<file path="config.mk">
export PLATFORM = ihp-sg13g2
export DESIGN_NAME = fetch_pc_unit
export DESIGN_NICKNAME = d
export VERILOG_FILES = /design/src/rtl/cpu_pkg.sv /design/src/rtl/fetch_pc_unit.sv
export SDC_FILE = /design/constraint.sdc
export NUM_CORES = 1
export LEC_CHECK = 0
export ABC_AREA = 1
export BUFFER_PORTS_ARGS = -buffer_cell sg13g2_buf_2
export CAP_MARGIN = 20
export CORE_ASPECT_RATIO = 0.5
export CORE_MARGIN = 25
export CORE_UTILIZATION = 30
export CTS_BUF_LIST = sg13g2_buf_4
export DETAILED_ROUTE_END_ITERATION = 12
export GPL_TIMING_DRIVEN = 0
export PLACE_DENSITY = 0.61
export SKIP_CTS_REPAIR_TIMING = 1
export SYNTH_ARGS = -nofsm -noshare
export SYNTH_HDL_FRONTEND = slang
export SYNTH_SLANG_ARGS = --single-unit
</file>
<file path="constraint.sdc">
create_clock -name clk -period 3.4 [get_ports clk]
set_input_delay 0.34 -clock clk [delete_from_list [all_inputs] [get_ports clk]]
set_output_delay 0.34 -clock clk [all_outputs]
set_load 0.1 [all_outputs]
</file>
<file path="src/rtl/cpu_pkg.sv">
// Shared core definitions: fetch FSM states, instruction size, RV32 opcode groups
// and a PC alignment helper used by the fetch unit.
package cpu_pkg;

    typedef enum logic {
        RUN     = 1'b0,
        PENDING = 1'b1
    } fetch_state_t;

    localparam logic [31:0] INST_BYTES = 32'd4;

    // RV32 major opcodes (inst[6:2]); BRANCH is also decoded by the predictor.
    localparam logic [4:0] LOAD   = 5'b00000;
    localparam logic [4:0] OP_IMM = 5'b00100;
    localparam logic [4:0] AUIPC  = 5'b00101;
    localparam logic [4:0] STORE  = 5'b01000;
    localparam logic [4:0] OP     = 5'b01100;
    localparam logic [4:0] LUI    = 5'b01101;
    localparam logic [4:0] BRANCH = 5'b11000;
    localparam logic [4:0] JALR   = 5'b11001;
    localparam logic [4:0] JAL    = 5'b11011;

    function automatic logic [31:0] align_pc(input logic [31:0] addr);
        return {addr[31:2], 2'b00};
    endfunction

endpackage

</file>
<file path="src/rtl/fetch_pc_unit.sv">
// Fetch PC generator: PC register, IF/ID PC/valid register, deferred EX redirects
// while the I-side is busy, pipeline flushes and a mispredict counter.
module fetch_pc_unit
    import cpu_pkg::*;
#(
    parameter logic [31:0] RESET_PC = 32'h0000_0000
) (
    input  logic         clk,
    input  logic         rst,
    input  logic         stall_IF,
    input  logic         stall,
    input  logic         pred_jump,
    input  logic [31:0]  pc_pred,
    input  logic         t_pnt,
    input  logic         nt_pt,
    input  logic         E_jump,
    input  logic [31:0]  E_pc,
    input  logic [31:0]  E_br_target,
    input  logic [31:0]  E_jump_target,
    output logic [31:0]  pc,
    output logic [31:0]  pc_D,
    output logic         valid_D,
    output logic         pred_D,
    output logic         flush_IF_ID,
    output logic         flush_ID_EX,
    output logic [31:0]  mispredict_cnt,
    output fetch_state_t fsm_state
);

    fetch_state_t state, state_next;
    logic [31:0]  pc_next;
    logic [31:0]  pend_pc, pend_pc_next;
    logic [31:0]  redir_target;
    logic         redir;
    logic         mispredict;
    logic         flush_req;
    logic         count_en;
    logic         if_id_load;
    logic         if_id_squash;
    logic         if_id_invalidate;

    assign redir      = t_pnt | nt_pt | E_jump;
    assign mispredict = t_pnt | nt_pt;

    // Fixed priority even when several sources fire together.
    always_comb begin
        redir_target = E_jump_target;
        if (t_pnt) begin
            redir_target = E_br_target;
        end else if (nt_pt) begin
            redir_target = E_pc + INST_BYTES;
        end
        redir_target = align_pc(redir_target);
    end

    always_comb begin
        state_next       = state;
        pc_next          = pc;
        pend_pc_next     = pend_pc;
        flush_req        = 1'b0;
        count_en         = 1'b0;
        if_id_load       = 1'b0;
        if_id_squash     = 1'b0;
        if_id_invalidate = 1'b0;
        case (state)
            RUN: begin
                if (redir) begin
                    // An EX redirect beats a hazard stall; only a busy I-side defers it.
                    flush_req    = 1'b1;
                    count_en     = mispredict;
                    if_id_squash = 1'b1;
                    if (stall_IF) begin
                        state_next   = PENDING;
                        pend_pc_next = redir_target;
                    end else begin
                        pc_next = redir_target;
                    end
                end else if (!(stall || stall_IF)) begin
                    if_id_load = 1'b1;
                    pc_next    = pred_jump ? align_pc(pc_pred) : pc + INST_BYTES;
                end
            end
            PENDING: begin
                // EX is frozen behind the redirect, so its redir inputs are stale here.
                if_id_invalidate = 1'b1;
                if (!stall_IF) begin
                    pc_next    = pend_pc;
                    state_next = RUN;
                end
            end
            default: begin
                state_next = RUN;
            end
        endcase
    end

    assign flush_IF_ID = flush_req & ~rst;
    assign flush_ID_EX = flush_req & ~rst;
    assign fsm_state   = state;

    always_ff @(posedge clk) begin
        if (rst) begin
            state          <= RUN;
            pc             <= RESET_PC;
            pend_pc        <= 32'h0;
            pc_D           <= 32'h0;
            valid_D        <= 1'b0;
            pred_D         <= 1'b0;
            mispredict_cnt <= 32'h0;
        end else begin
            state   <= state_next;
            pc      <= pc_next;
            pend_pc <= pend_pc_next;
            if (count_en) begin
                mispredict_cnt <= mispredict_cnt + 32'd1;
            end
            if (if_id_squash) begin
                valid_D <= 1'b0;
                pred_D  <= 1'b0;
            end else if (if_id_invalidate) begin
                valid_D <= 1'b0;
            end else if (if_id_load) begin
                pc_D    <= pc;
                pred_D  <= pred_jump;
                valid_D <= 1'b1;
            end
        end
    end

endmodule
</file>
<file path="ihp-sg13g2_excerpts/config.mk">
# Excerpt of ihp-sg13g2/config.mk
# The design's config.mk overrides what is set with ?=.
export DONT_USE_CELLS += \
sg13g2_lgcp_1 \
sg13g2_sighold \
sg13g2_slgcp_1 \
sg13g2_dfrbp_2
export MIN_ROUTING_LAYER    ?= Metal2
export MAX_ROUTING_LAYER    ?= Metal5
</file>
<file path="ihp-sg13g2_excerpts/tech.lef">
# Excerpt of ihp-sg13g2/lef/sg13g2_tech.lef
LAYER Metal1
  TYPE ROUTING ;
  DIRECTION HORIZONTAL ;
  PITCH 0.42 ;
  WIDTH 0.16 ;
END Metal1
LAYER Metal2
  TYPE ROUTING ;
  DIRECTION VERTICAL ;
  PITCH 0.48 ;
  WIDTH 0.20 ;
END Metal2
LAYER Metal3
  TYPE ROUTING ;
  DIRECTION HORIZONTAL ;
  PITCH 0.42 ;
  WIDTH 0.20 ;
END Metal3
LAYER Metal4
  TYPE ROUTING ;
  DIRECTION VERTICAL ;
  PITCH 0.48 ;
  WIDTH 0.20 ;
END Metal4
LAYER Metal5
  TYPE ROUTING ;
  DIRECTION HORIZONTAL ;
  PITCH 0.42 ;
  WIDTH 0.20 ;
END Metal5
# Excerpt of ihp-sg13g2/lef/sg13g2_stdcell.lef
SITE CoreSite
  CLASS CORE ;
  SIZE 0.48 BY 3.78 ;
END CoreSite
</file>
<file path="ihp-sg13g2_excerpts/setRC.tcl">
# Excerpt of ihp-sg13g2/setRC.tcl
# kohm/um and pF/um, for estimates until the routed wires are extracted.
set_layer_rc -layer Metal2 -resistance 2.53519E-03 -capacitance 1.69121E-04
set_layer_rc -layer Metal3 -resistance 1.54329E-03 -capacitance 1.82832E-04
set_layer_rc -layer Metal4 -resistance 6.31424E-04 -capacitance 1.66454E-04
set_layer_rc -layer Metal5 -resistance 6.84051E-04 -capacitance 8.57431E-05
set_wire_rc -signal -resistance 2.07259E-03 -capacitance 1.73072E-04
set_wire_rc -clock -resistance 2.48603E-03 -capacitance 1.44812E-04
</file>
<file path="ihp-sg13g2_excerpts/cells.lib">
/* An excerpt, not the whole library; the values are those that the flow read. Cells: for some kinds
   of gate, the type with the most total area after synthesis of run 1. It also covers part of the
   worst setup path after synthesis of run 1. Some of that path's arcs have their delay table, in
   full. Further tables are examples, with their first few index points only. Everything else is
   left out. */
/* ihp-sg13g2/lib/sg13g2_stdcell_typ_1p20V_25C.lib */
library (sg13g2_stdcell_typ_1p20V_25C) {
  delay_model : table_lookup;
  capacitive_load_unit (1,pf);
  leakage_power_unit : "1pW";
  time_unit : "1ns";
  voltage_unit : "1V";
  nom_temperature : 25;
  nom_voltage : 1.2;
  operating_conditions (sg13g2_stdcell_typ_1p20V_25C) {
    process : 1;
    temperature : 25;
    voltage : 1.2;
  }
  lu_table_template (TIMING_DELAY_7x7ds1) {
    variable_1 : input_net_transition;
    variable_2 : total_output_net_capacitance;
  }
  power_lut_template (passive_POWER_7x1ds1) {
    variable_1 : input_transition_time;
  }
  cell (sg13g2_a221oi_1) {
    area : 14.5152;
    cell_leakage_power : 157.856;
    pin (Y) {
      direction : "output";
      function : "!((A1*A2)+(B1*B2)+C1)";
    }
    pin (A1) {
      direction : "input";
      capacitance : 0.00296655;
    }
    pin (A2) {
      direction : "input";
      capacitance : 0.00300247;
    }
    pin (B1) {
      direction : "input";
      capacitance : 0.00292453;
    }
    pin (B2) {
      direction : "input";
      capacitance : 0.00302059;
    }
    pin (C1) {
      direction : "input";
      capacitance : 0.0028559;
    }
  }
  cell (sg13g2_dfrbpq_1) {
    area : 48.9888;
    cell_leakage_power : 510.516;
    pin (Q) {
      direction : "output";
      function : "IQ";
    }
    pin (CLK) {
      direction : "input";
      capacitance : 0.00276968;
      internal_power () {
        rise_power (passive_POWER_7x1ds1) {
          index_1 ("0.0186, 0.0966");
          values ( \
            "0.0110468, 0.0106605" \
          );
        }
      }
    }
    pin (D) {
      direction : "input";
      capacitance : 0.00141962;
    }
    pin (RESET_B) {
      direction : "input";
      capacitance : 0.00508666;
    }
    ff (IQ,IQN) {
      clear : "RESET_B'";
      clocked_on : "CLK";
      next_state : "D";
    }
  }
  cell (sg13g2_nand2_1) {
    area : 7.2576;
    pin (Y) {
      direction : "output";
      function : "!(A*B)";
      timing () {
        related_pin : "A";
        timing_sense : negative_unate;
        timing_type : combinational;
        cell_fall (TIMING_DELAY_7x7ds1) {
          index_1 ("0.0186, 0.0966, 0.174, 0.3294, 0.6408, 1.263, 2.5074");
          index_2 ("0.001, 0.0234, 0.039, 0.0648, 0.108, 0.18, 0.3");
          values ( \
            "0.0301493, 0.124142, 0.187883, 0.29313, 0.469409, 0.762919, 1.25192", \
            "0.0529312, 0.165599, 0.230177, 0.335584, 0.511926, 0.805905, 1.2946", \
            "0.0657727, 0.201198, 0.27019, 0.377409, 0.55381, 0.84744, 1.33675", \
            "0.083334, 0.257155, 0.338092, 0.455491, 0.636576, 0.930417, 1.41947", \
            "0.108238, 0.339725, 0.442995, 0.58445, 0.789091, 1.09727, 1.58804", \
            "0.142924, 0.458353, 0.594399, 0.778627, 1.03151, 1.38982, 1.91688", \
            "0.191579, 0.617376, 0.80621, 1.05328, 1.38733, 1.84044, 2.47157" \
          );
        }
      }
    }
    pin (A) {
      direction : "input";
      capacitance : 0.00288593;
    }
    pin (B) {
      direction : "input";
      capacitance : 0.00297812;
    }
  }
  cell (sg13g2_nor2_1) {
    area : 7.2576;
    cell_leakage_power : 82.9235;
    pin (Y) {
      direction : "output";
      function : "!(A+B)";
      timing () {
        related_pin : "B";
        timing_sense : negative_unate;
        timing_type : combinational;
        cell_rise (TIMING_DELAY_7x7ds1) {
          index_1 ("0.0186, 0.0966, 0.174, 0.3294, 0.6408, 1.263, 2.5074");
          index_2 ("0.001, 0.0234, 0.039, 0.0648, 0.108, 0.18, 0.3");
          values ( \
            "0.0354437, 0.167884, 0.257977, 0.406183, 0.654438, 1.06774, 1.75696", \
            "0.0583183, 0.203188, 0.293381, 0.442158, 0.690831, 1.10461, 1.79402", \
            "0.0706742, 0.236449, 0.327929, 0.476635, 0.725244, 1.14, 1.82824", \
            "0.0875366, 0.294866, 0.395804, 0.54924, 0.798443, 1.21217, 1.90141", \
            "0.110238, 0.382659, 0.507416, 0.682432, 0.944948, 1.36212, 2.05097", \
            "0.139966, 0.503209, 0.664244, 0.885028, 1.19355, 1.64636, 2.34522", \
            "0.178398, 0.659607, 0.878351, 1.16965, 1.5666, 2.11326, 2.89652" \
          );
        }
      }
    }
    pin (A) {
      direction : "input";
      capacitance : 0.00304068;
    }
    pin (B) {
      direction : "input";
      capacitance : 0.00291906;
    }
  }
  cell (sg13g2_o21ai_1) {
    area : 9.072;
    cell_leakage_power : 126.64;
    pin (Y) {
      direction : "output";
      function : "!((A1+A2)*B1)";
    }
    pin (A1) {
      direction : "input";
      capacitance : 0.00337155;
    }
    pin (A2) {
      direction : "input";
      capacitance : 0.0033406;
    }
    pin (B1) {
      direction : "input";
      capacitance : 0.00320963;
    }
  }
}
</file>
# Yosys cells after proc, flatten, opt, wreduce, memory -nomap -nowiden
# Index checks and enable logic that the tools add are counted.
# op_classes
addsub,3
n_eq_ne,3
mux,19
bitwise_logic,7
reduce_logical,7
# op_table
op,count
two-way mux 32 bit,7
"adder 32 x 3 -> 32 bit, second input constant",2
case mux 32 bit (2 select lines),1
"adder 32 x 1 -> 32 bit, second input constant",1
two-way mux 1 bit,10
AND reduction 3 bit,3
"inequality test 3 bit, second input constant",2
NOT 1 bit,4
OR reduction 3 bit,1
"inequality test 2 bit, second input constant",1
bitwise OR 1 bit,2
case mux 1 bit (2 select lines),1
AND reduction 2 bit,1
OR reduction 2 bit,1
AND 1 bit,1
logical OR 1 bit,1
# word_totals
ff_bits,129
input_bits,136
out_inout_bits,101

# Logic depth before layout (Yosys ltp)
# Gate-level depths: netlist of run 1.
# depth
ltp_word,6
depth_mapped,24
depth_no_buf,23

# Worst setup path before layout of run 1
# Ideal clock, no wire load.
# synth_path
kind,register to register
start,register pc[2]
end,register pc[29]
setup_time_ns,0.127
arrival_time_ns,2.813
required_ns,3.273
setup_slack_ns,0.460
stages_incl_launch_ff,18
cell_sequence,dfrbpq_1 nand2_1 nor3_2 nand4_1 nor3_2 nand4_1 nor3_2 nand4_1 nor3_2 nand3_1 nor3_2 nand3_1 nor2_1 nand2_1 nor2_1 nor2_1 a221oi_1 a21oi_1
# synth_between
elab_chain_cells,5
# synth_lines
item,line_no,source
from (decl),fetch_pc_unit.sv:20,"output logic [31:0] pc,"
from (signal assigned),fetch_pc_unit.sv:112,pc <= pc_next;
adder 32 x 3 -> 32 bit,fetch_pc_unit.sv:80,pc_next = pred_jump ? align_pc(pc_pred) : pc + INST_BYTES;
two-way mux 32 bit,fetch_pc_unit.sv:80,
two-way mux 32 bit,fetch_pc_unit.sv:78,end else if (!(stall || stall_IF)) begin
two-way mux 32 bit,fetch_pc_unit.sv:67,if (redir) begin
case mux 32 bit (2 select lines),fetch_pc_unit.sv:65,case (state)
# Every way passes these cells. The select of a mux whose other input is x is not followed.
# A chain may end at the register's enable or synchronous reset.

# Final worst setup path of run 1
# Ends and elaborated chain as after synthesis.

# Cells and area after synthesis of run 1, for the excerpt's cell types
# synth_cells_by_type
cell,count,total_area_um2
dfrbpq_1,125,6123.6
nor2_1,126,914.5
a221oi_1,59,856.4
o21ai_1,85,771.1
nand2_1,40,290.3
types not in the excerpt (25),445,3855.1
all cells,880,12811.0

# Slew, load and delay along the worst setup path after synthesis of run 1
# Ideal clock, no wire load.
# synth_path_start
kind,register to register
launch_clk_at_ns,0.0000
# synth_path_arcs
cell,arc,edges,in_slew_ns,output_load_pF,arc_delay_ns,out_arrival_ns
dfrbpq_1,CLK to Q,rise to rise,0.0000,0.1182,0.4755,0.4755
nand2_1,A to Y,rise to fall,0.4834,0.0136,0.2096,0.6852
nor3_2,C to Y,fall to rise,0.1658,0.0088,0.1212,0.8063
nand4_1,A to Y,rise to fall,0.1118,0.0136,0.1937,1.0000
nor3_2,C to Y,fall to rise,0.2343,0.0118,0.1494,1.1494
nand4_1,A to Y,rise to fall,0.1383,0.0111,0.1807,1.3301
nor3_2,C to Y,fall to rise,0.2086,0.0139,0.1556,1.4857
nand4_1,A to Y,rise to fall,0.1467,0.0108,0.1808,1.6664
nor3_2,C to Y,fall to rise,0.2021,0.0140,0.1544,1.8208
nand3_1,A to Y,rise to fall,0.1459,0.0111,0.1515,1.9723
nor3_2,C to Y,fall to rise,0.1656,0.0118,0.1362,2.1085
nand3_1,A to Y,rise to fall,0.1289,0.0140,0.1664,2.2750
nor2_1,B to Y,fall to rise,0.1918,0.0110,0.1490,2.4239
nand2_1,A to Y,rise to fall,0.1331,0.0057,0.0848,2.5088
nor2_1,B to Y,fall to rise,0.0976,0.0030,0.0714,2.5802
nor2_1,B to Y,rise to fall,0.0589,0.0029,0.0385,2.6186
a221oi_1,B1 to Y,fall to rise,0.0411,0.0030,0.1210,2.7397
a21oi_1,A1 to Y,rise to fall,0.1084,0.0014,0.0735,2.8132
# synth_path_end
arrival_time_ns,2.8132
required_ns,3.2730
setup_slack_ns,0.4598

==> results of run 1 <==
-- metrics by stage --
stage | setup TNS (ns) | power, uW | area [um^2]
6_report | 0 | 3590 | 16890
2_1_floorplan | 0 | 2467 | 13730
3_3_place_gp | 0 | 2643 | 15750
5_1_grt | -0.03124 | 3727 | 16890
3_5_place_dp | -0.06113 | 2663 | 16100
4_1_cts | 0 | 3595 | 16830
-- where the power goes --
part / switching, uW / internal [uW] / total, uW
Combinational: 390 / 151 / 540
Sequential: 34.6 / 2070 / 2110
Clock: 413 / 527 / 942
-- per-layer routing --
metal / vias up / track usage / share of wire
Metal1: 3929 / - / -
Metal3: 242 / 0.1162 / 0.40
Metal4: 0 / 0 / 0.034
Metal5: - / 0 / 0
Metal2: 3598 / 0.2047 / 0.56
-- critical path: stages (launching register included) --
cell      delay (ns)
dfrbpq_1        0.29
nand2_1         0.16
nor3_2          0.14
nand4_1         0.24
nor3_2          0.17
nand4_1         0.21
nor3_2          0.20
nand4_1         0.14
buf_2           0.11
nor3_2          0.14
nand3_1         0.19
nor3_2          0.18
nand3_1         0.12
buf_4           0.11
nor2_1          0.11
nand2_1         0.09
nor2_1          0.07
nor2_1          0.06
a221oi_1        0.15
a21oi_1         0.09
-- Yosys cell counts, types with 9 or more instances --
library cell	instances	area, um^2
nor3_2	15	244.9
a22oi_1	13	141.0
nor2b_1	15	136.1
a221oi_1	59	856.4
nor2_1	126	914.5
a21oi_1	85	771.1
nand3_1	17	154.2
inv_1	103	560.6
o21ai_1	85	771.1
dfrbpq_1	125	6124
nand2_1	40	290.3
nor3_1	68	616.9
buf_1	55	399.2
nand4_1	9	97.98
nand2b_1	20	181.4
-- registers in the layout (all words and copies together) (netlist names) --
name	flops
valid_D	1
pend_pc	30
mispredict_cnt	32
fsm_state	1
pc_D	30
pc	30
pred_D	1
-- cell families after synthesis --
family                 Yosys count
AO/OA/AOI/OAI                  246
XOR/XNOR                         9
buffers and inverters          161
flip-flops                     125
other                            2
AND/OR/NAND/NOR                337
-- cell type report --
type,instances,area (um^2),share of cell area
buffer,57,437.3,0.02589
clock buffer,49,711.2,0.04211
clock inverter,3,16.33,0.0009668
inverter,104,578.8,0.03427
multi-input combinational,592,5657,0.3349
sequential,125,6124,0.3626
tie,129,936.2,0.05543
timing repair buffer,277,2429,0.1438
-- worst min-delay path by stage --
stage / startpoint / end / slack, ns
finish: E_jump_target[23] / pend_pc[23] / 0.22
global route: stall_IF / fsm_state / 0.17
CTS: stall_IF / fsm_state / 0.19
detailed placement: pend_pc[2] / pend_pc[2] / 0.29
global placement: mispredict_cnt[31] / mispredict_cnt[31] / 0.29
floorplan: pend_pc[2] / pend_pc[2] / 0.27
==> metrics.csv, run 1 <==
metric,value,unit
status,"complete, but fails checks",
violations,max-fanout violations,
min_path_type,primary input to flop,
yosys.cell_types.count,30,
synth-main-ff-cell,dfrbpq_1,
drive_above_1_share,0.2268,
layout.cells.non_filler,1336,
synthMuxAreaShare,0,
placed_cells,1278,
critPathKind,flop to flop,
grt_overflow_total,0,
cts_max_path_buffers,3,
yosys.area_share.simple,0.2292,
drv_fanout,1,
crit_fanout,6,
vdd_ir_drop_max,8.195,mV
ctsHtreeMaxLevel,5,
fin_util,0.4036,
finalHoldViolCount,0,
cts_tree,built,
grt_max_degree,17,
synth.cell_area,12810,um^2
ys_seq_elements,125,
hold_depth,3,
p_leak,1.616,uW
areaGrowthSynthToFinish,31.84,%
dr_wl_metal3,16450,um
avgRoutedWirePerCell,30.70,um
n_tap_cell,0,
fin_crit_sh,0.9066,
setup_violations,0,
finalNetCount,1471,
holdWs,0.2199,ns
dp_hpwl,34550,um
io_buffers,222,
drtPass1Iterations,5,
yosysWarnings,1,
wl_metal2,23150,um
drtIter0Drc,562,
max_freq,324.4,MHz
totalWireLength,41010,um
root_buffer,buf_4,
num_antenna_cells,0,
coreArea,41850,um^2
rr_worst_depth,19,
clkSlewWorstSetupHoldPaths,0.04,ns
grt_pass1_wl,59000,um
nFillCells,2733,
synth.avg_cell_area,14.56,um^2
period_needed,3.083,ns
critPathArrivalTime,3.34,ns
required,3.66,ns
drcViolationCount,0,
crit_end,pc[29],
rrSetupSlack,0.32,ns
synth_comb_area_leader,simple AND/OR/NAND/NOR gates,
worstReg2RegStart,pc[2],
critPathCaptureType,flop,
chipWidth,342.3,um
start_util,0.3061,
slew_headroom,0.8581,
power.density,212.6,nW/um^2
num_rows,38,
synth_cells,880,
cts.sinks,125,
vias,7769,
boundaryPins,237,
mostFrequentLayoutCell,buf_2,
cp-startpoint,pc[2],
ant_nets,0,
die_area,67120,um^2
drv_cap,0,
gp_congestion,0.5367,
pre_cts_ws,-0.03650,ns
finalWorstSetupSlack,0.3174,ns
tightestPinTransition,0.3558,ns
clock_latency,0.39,ns
r2r-end,pc[29],
grt_antenna_before_repair,0,
track_usage,0.07794,
synth_compound_area_frac,0.2022,
grt_pass1_vias,7681,
startpoint_type,flop,
die_y,196.1,um
most-common-layout-cells,"223 x buf_2, 126 x nor2_1, 125 x dfrbpq_1, 125 x tiehi, 107 x buf_1",
cts_inserted_buffers,49,
finalClockSkew,0.009918,ns
finalMaxSlewViolations,0,
synth_xor_area_frac,0.01020,
vias_per_cell,5.815,
wl_metal4,1408,um
seq_area_frac_synth,0.4780,
Note: power is estimated with default switching activity, not from simulation.
==> run 2: changes to the inputs <==
--- a/config.mk
+++ b/config.mk
@@ -11,7 +11,6 @@
 export CORE_ASPECT_RATIO = 0.5
 export CORE_MARGIN = 25
 export CORE_UTILIZATION = 30
-export CTS_BUF_LIST = sg13g2_buf_4
 export DETAILED_ROUTE_END_ITERATION = 12
 export GPL_TIMING_DRIVEN = 0
 export PLACE_DENSITY = 0.61
==> metrics.csv, run 2 (synthesis gave the netlist of run 1 again) <==
metric,value,unit
clkSlewWorstSetupHoldPaths,0.02,ns
cts.sinks,125,
drv_cap,0,
nFillCells,2577,
min_path_type,flop to flop,
rr_worst_depth,20,
most-common-layout-cells,"224 x buf_2, 126 x nor2_1, 125 x dfrbpq_1, 125 x tiehi, 110 x buf_1",
drtPass1Iterations,5,
worstReg2RegStart,pc[2],
grt_overflow_total,0,
placed_cells,1278,
finalWorstSetupSlack,0.3282,ns
slew_headroom,0.8701,
drv_fanout,1,
critPathCaptureType,flop,
routed.top_layer,Metal5,
top_register,mispredict_cnt,
largest_reg_flops,32,
grt_pass1_wl,59690,um
vias,7794,
cts_tree,built,
slowest_stage,dfrbpq_1,
drtIter0Drc,522,
crit_fanout,6,
cp_common_cell,nor3_2,
ctsHtreeMaxLevel,5,
grt_antenna_before_repair,0,
ant_nets,0,
pre_cts_ws,-0.03650,ns
finalClockSkew,0.01088,ns
gp_congestion,0.5367,
period_needed,3.072,ns
holdWs,0.2927,ns
max_freq,325.5,MHz
io_buffers,222,
areaGrowthSynthToFinish,43.76,%
num_rows,38,
dp_hpwl,34550,um
cts_max_path_buffers,3,
grt_pass1_vias,7686,
r2r-end,pc[31],
num_antenna_cells,0,
wl_metal4,1542,um
start_util,0.3061,
track_usage,0.07901,
clock_latency,0.29,ns
mostFrequentLayoutCell,buf_2,
fin_crit_sh,0.9035,
critPathKind,flop to flop,
holdPathEnd,pend_pc[2],
n_tap_cell,0,
cts_inserted_buffers,49,
p_leak,1.579,uW
startpoint_type,flop,
required,3.57,ns
vias_per_cell,5.821,
die_y,196.1,um
root_buffer,buf_16,
grt_max_degree,17,
status,"complete, but fails checks",
finalMaxSlewViolations,0,
dr_wl_metal3,16420,um
tightestPinTransition,0.3258,ns
chipWidth,342.3,um
finalNetCount,1474,
rrSetupSlack,0.33,ns
max_stage_delay,0.27,ns
layout.cells.non_filler,1339,
drive_above_1_share,0.2263,
boundaryPins,237,
critPathArrivalTime,3.24,ns
rsz0062_at_grt,no,
power.density,295.5,nW/um^2
totalWireLength,41580,um
coreArea,41850,um^2
hold_start,pend_pc[2],
avgRoutedWirePerCell,31.06,um
finalHoldViolCount,0,
die_area,67120,um^2
crit_chain,nand2_1 > nor3_2 > nand4_1 > nor3_2 > nand4_1 > nor3_2 > nand4_1 > buf_2 > nor3_2 > nand3_1 > nor3_2 > nand3_1 > buf_1 > nor3_2 > nand3_1 > nand2_1 > nand2_1 > a21oi_1 > nor2b_1 > nor2b_1,
violations,max-fanout violations,
hold_depth,2,
vdd_ir_drop_max,3.635,mV
drcViolationCount,0,
wl_metal2,23550,um
setup_violations,0,
-- run 2: per-stage QoR --
stage	total power [uW]	area [um^2]	util	TNS (ns)
floorplan	2467	13730	-	0
finish	5443	18420	0.4401	0
detailed placement	2663	16100	0.3848	-0.06113
CTS	5453	18340	0.4383	0
global route	5585	18420	0.4401	0
global placement	2643	15750	0.3763	0
-- run 2: worst max path at each step --
| stage | startpoint | end | slack, ns | cells after the start |
|---|---|---|---|---|
| final | pc[2] | pc[31] | 0.33 | 20 |
| after CTS | pc[2] | pc[29] | 0.10 | 17 |
| after detailed placement | t_pnt | mispredict_cnt[31] | -0.04 | 25 |
| after global placement | E_pc[2] | pc[31] | 0.23 | 21 |
| after floorplan | pc[2] | pc[29] | 0.46 | 17 |
| after global routing | pc[2] | pc[31] | 0.02 | 20 |
-- run 2: per-layer routing --
metal	up-vias	GRT usage
Metal3	241	0.1166
Metal2	3607	0.2091
Metal5	-	0
Metal4	6	0
Metal1	3940	-
-- run 2: layout make-up --
| class | count | area [um^2] | area share |
|---|---|---|---|
| buffer | 57 | 437.3 | 0.02374 |
| sequential | 125 | 6124 | 0.3325 |
| multi-input combinational | 592 | 5657 | 0.3072 |
| clock inverter | 3 | 16.33 | 0.0008866 |
| timing repair buffer | 280 | 2446 | 0.1328 |
| inverter | 104 | 578.8 | 0.03143 |
| clock buffer | 49 | 2223 | 0.1207 |
| tie | 129 | 936.2 | 0.05083 |
-- run 2: critical path: cells and delay by family (launching register included) --
kind                   cells  cell delay (ns)
AOI/OAI and AO/OA          1             0.07
buffers and inverters      2             0.23
DFF                        1             0.27
and+or+nand+nor           17             2.37
-- run 2: power by group --
part / switching (uW) / total [uW] / internal [uW]
sequential: 35.2 / 2120 / 2080
clock: 698 / 2790 / 2090
combinational: 390 / 541 / 151
total: 1120 / 5440 / 4320
==> run 3: changes to the inputs <==
--- a/config.mk
+++ b/config.mk
@@ -11,9 +11,11 @@
 export CORE_ASPECT_RATIO = 0.5
 export CORE_MARGIN = 25
 export CORE_UTILIZATION = 30
+export CTS_CLUSTER_DIAMETER = 50
 export DETAILED_ROUTE_END_ITERATION = 12
 export GPL_TIMING_DRIVEN = 0
 export PLACE_DENSITY = 0.61
+export RECOVER_POWER = 100
 export SKIP_CTS_REPAIR_TIMING = 1
 export SYNTH_ARGS = -nofsm -noshare
 export SYNTH_HDL_FRONTEND = slang
==> metrics.csv, run 3 (synthesis gave the netlist of run 1 again) <==
metric,value,unit
nFillCells,2614,
metal3_usage,0.1166,
finalWorstSetupSlack,0.3304,ns
finalHoldViolCount,0,
rrSetupSlack,0.35,ns
num_rows,38,
coreArea,41850,um^2
pre_cts_ws,-0.03650,ns
gr-max-usage-layer,Metal2,
start_util,0.3061,
root_buffer,buf_16,
vdd_ir_drop_max,5.410,mV
max_freq,325.8,MHz
worstReg2RegStart,fsm_state,
n_tap_cell,0,
p_leak,1.578,uW
slew_headroom,0.7974,
required,3.57,ns
chipWidth,342.3,um
critPathArrivalTime,3.24,ns
path_buf_inv,4,
rsz0062_at_grt,no,
ctsHtreeMaxLevel,5,
tightestPinTransition,0.5079,ns
cp-startpoint,t_pnt,
largest_reg_flops,32,
drive_above_1_share,0.1546,
hold_depth,2,
finalNetCount,1474,
drtPass1Iterations,6,
rr_worst_depth,24,
grt_overflow_total,0,
cts_max_path_buffers,3,
startpoint_type,primary input,
top_register,mispredict_cnt,
use_metal2,0.2091,
slowest_stage,nand4_1,
areaGrowthSynthToFinish,42.39,%
drtIter0Drc,467,
num_antenna_cells,0,
fin_crit_sh,0.9028,
violations,max-fanout violations,
critPathCaptureType,flop,
critPathKind,primary input to flop,
boundaryPins,237,
die_area,67120,um^2
min_path_type,flop to flop,
cts_inserted_buffers,49,
holdWs,0.2927,ns
hold_start,pend_pc[2],
totalWireLength,41450,um
finalClockSkew,0.01152,ns
critPathTopFamily,simple AND/OR/NAND/NOR gates,
track_usage,0.07901,
crit_fanout,8,
grt_max_degree,17,
power.density,297.9,nW/um^2
drcViolationCount,0,
cp_common_cell,nand2_2,
max_stage_delay,0.21,ns
vias,7767,
drv_cap,0,
cts_tree,built,
clock_latency,0.29,ns
finalMaxSlewViolations,0,
ant_nets,0,
cts.sinks,125,
holdPathEnd,pend_pc[2],
clkSlewWorstSetupHoldPaths,0.02,ns
grt_antenna_before_repair,0,
vias_per_cell,5.801,
most-common-layout-cells,"205 x buf_1, 129 x buf_2, 126 x nor2_1, 125 x dfrbpq_1, 125 x tiehi",
grt_pass1_wl,59690,um
period_needed,3.070,ns
gp_congestion,0.5367,
grt_pass1_vias,7686,
drv_fanout,1,
mostFrequentLayoutCell,buf_1,
setup_violations,0,
die_y,196.1,um
status,"complete, but fails checks",
final.setup.tns,0,ns
avgRoutedWirePerCell,30.96,um
globalRoutemetal4Util,0,
io_buffers,222,
r2r-end,mispredict_cnt[31],
dp_hpwl,34550,um
## run 3: changes by cell type in the layout (fill, tap and decap cells not counted)
cell     before  now
buf_2       224  129
buf_1       110  205
nand2_1      40   41
nand2_2       6    5
## run 3: where the power goes
| part | internal, uW | switching, uW |
|---|---|---|
| Clock | 2090 | 700 |
| Sequential | 2080 | 34.4 |
| Combinational | 141 | 390 |
## run 3: metrics by stage
step	total power, uW	instance area, um^2	utilization	std cells
final	5435	18240	0.4359	1339
after global routing	5575	18240	0.4359	1339
after CTS	5453	18340	0.4383	1330
after detailed placement	2663	16100	0.3848	1278
after global placement	2643	15750	0.3763	1229
after floorplan	2467	13730	-	1007
## run 3: worst max-delay path by stage
| stage | end | slack [ns] | cells after the start |
|---|---|---|---|
| finish | mispredict_cnt[31] | 0.33 | 26 |
| global route | mispredict_cnt[31] | 0.006 | 24 |
| CTS | pc[29] | 0.10 | 17 |
| detailed placement | mispredict_cnt[31] | -0.04 | 25 |
| global placement | pc[31] | 0.23 | 21 |
| floorplan | pc[29] | 0.46 | 17 |
## run 3: tightest hold or removal path: cells and delay by family (launching register included)
kind / cells / cell delay, ns
AO/OA/AOI/OAI: 1 / 0.06
buffers and inverters: 1 / 0.04
flip-flops: 1 / 0.16
## run 3: cell type report
type | count | area [um^2] | area share
tie cells | 129 | 936.2 | 0.05132
clock inverters | 3 | 16.33 | 0.0008952
inverters | 104 | 578.8 | 0.03173
multi-input cells | 592 | 5654 | 0.3099
clock buffers | 49 | 2223 | 0.1218
repair buffers | 280 | 2273 | 0.1246
plain buffers | 57 | 437.3 | 0.02397
flip-flops and latches | 125 | 6124 | 0.3357
## run 3: layer usage
layer,routed length [um],vias up
Metal4,1432,0
Metal5,0,-
Metal2,23580,3576
Metal1,-,3947
Metal3,16440,244
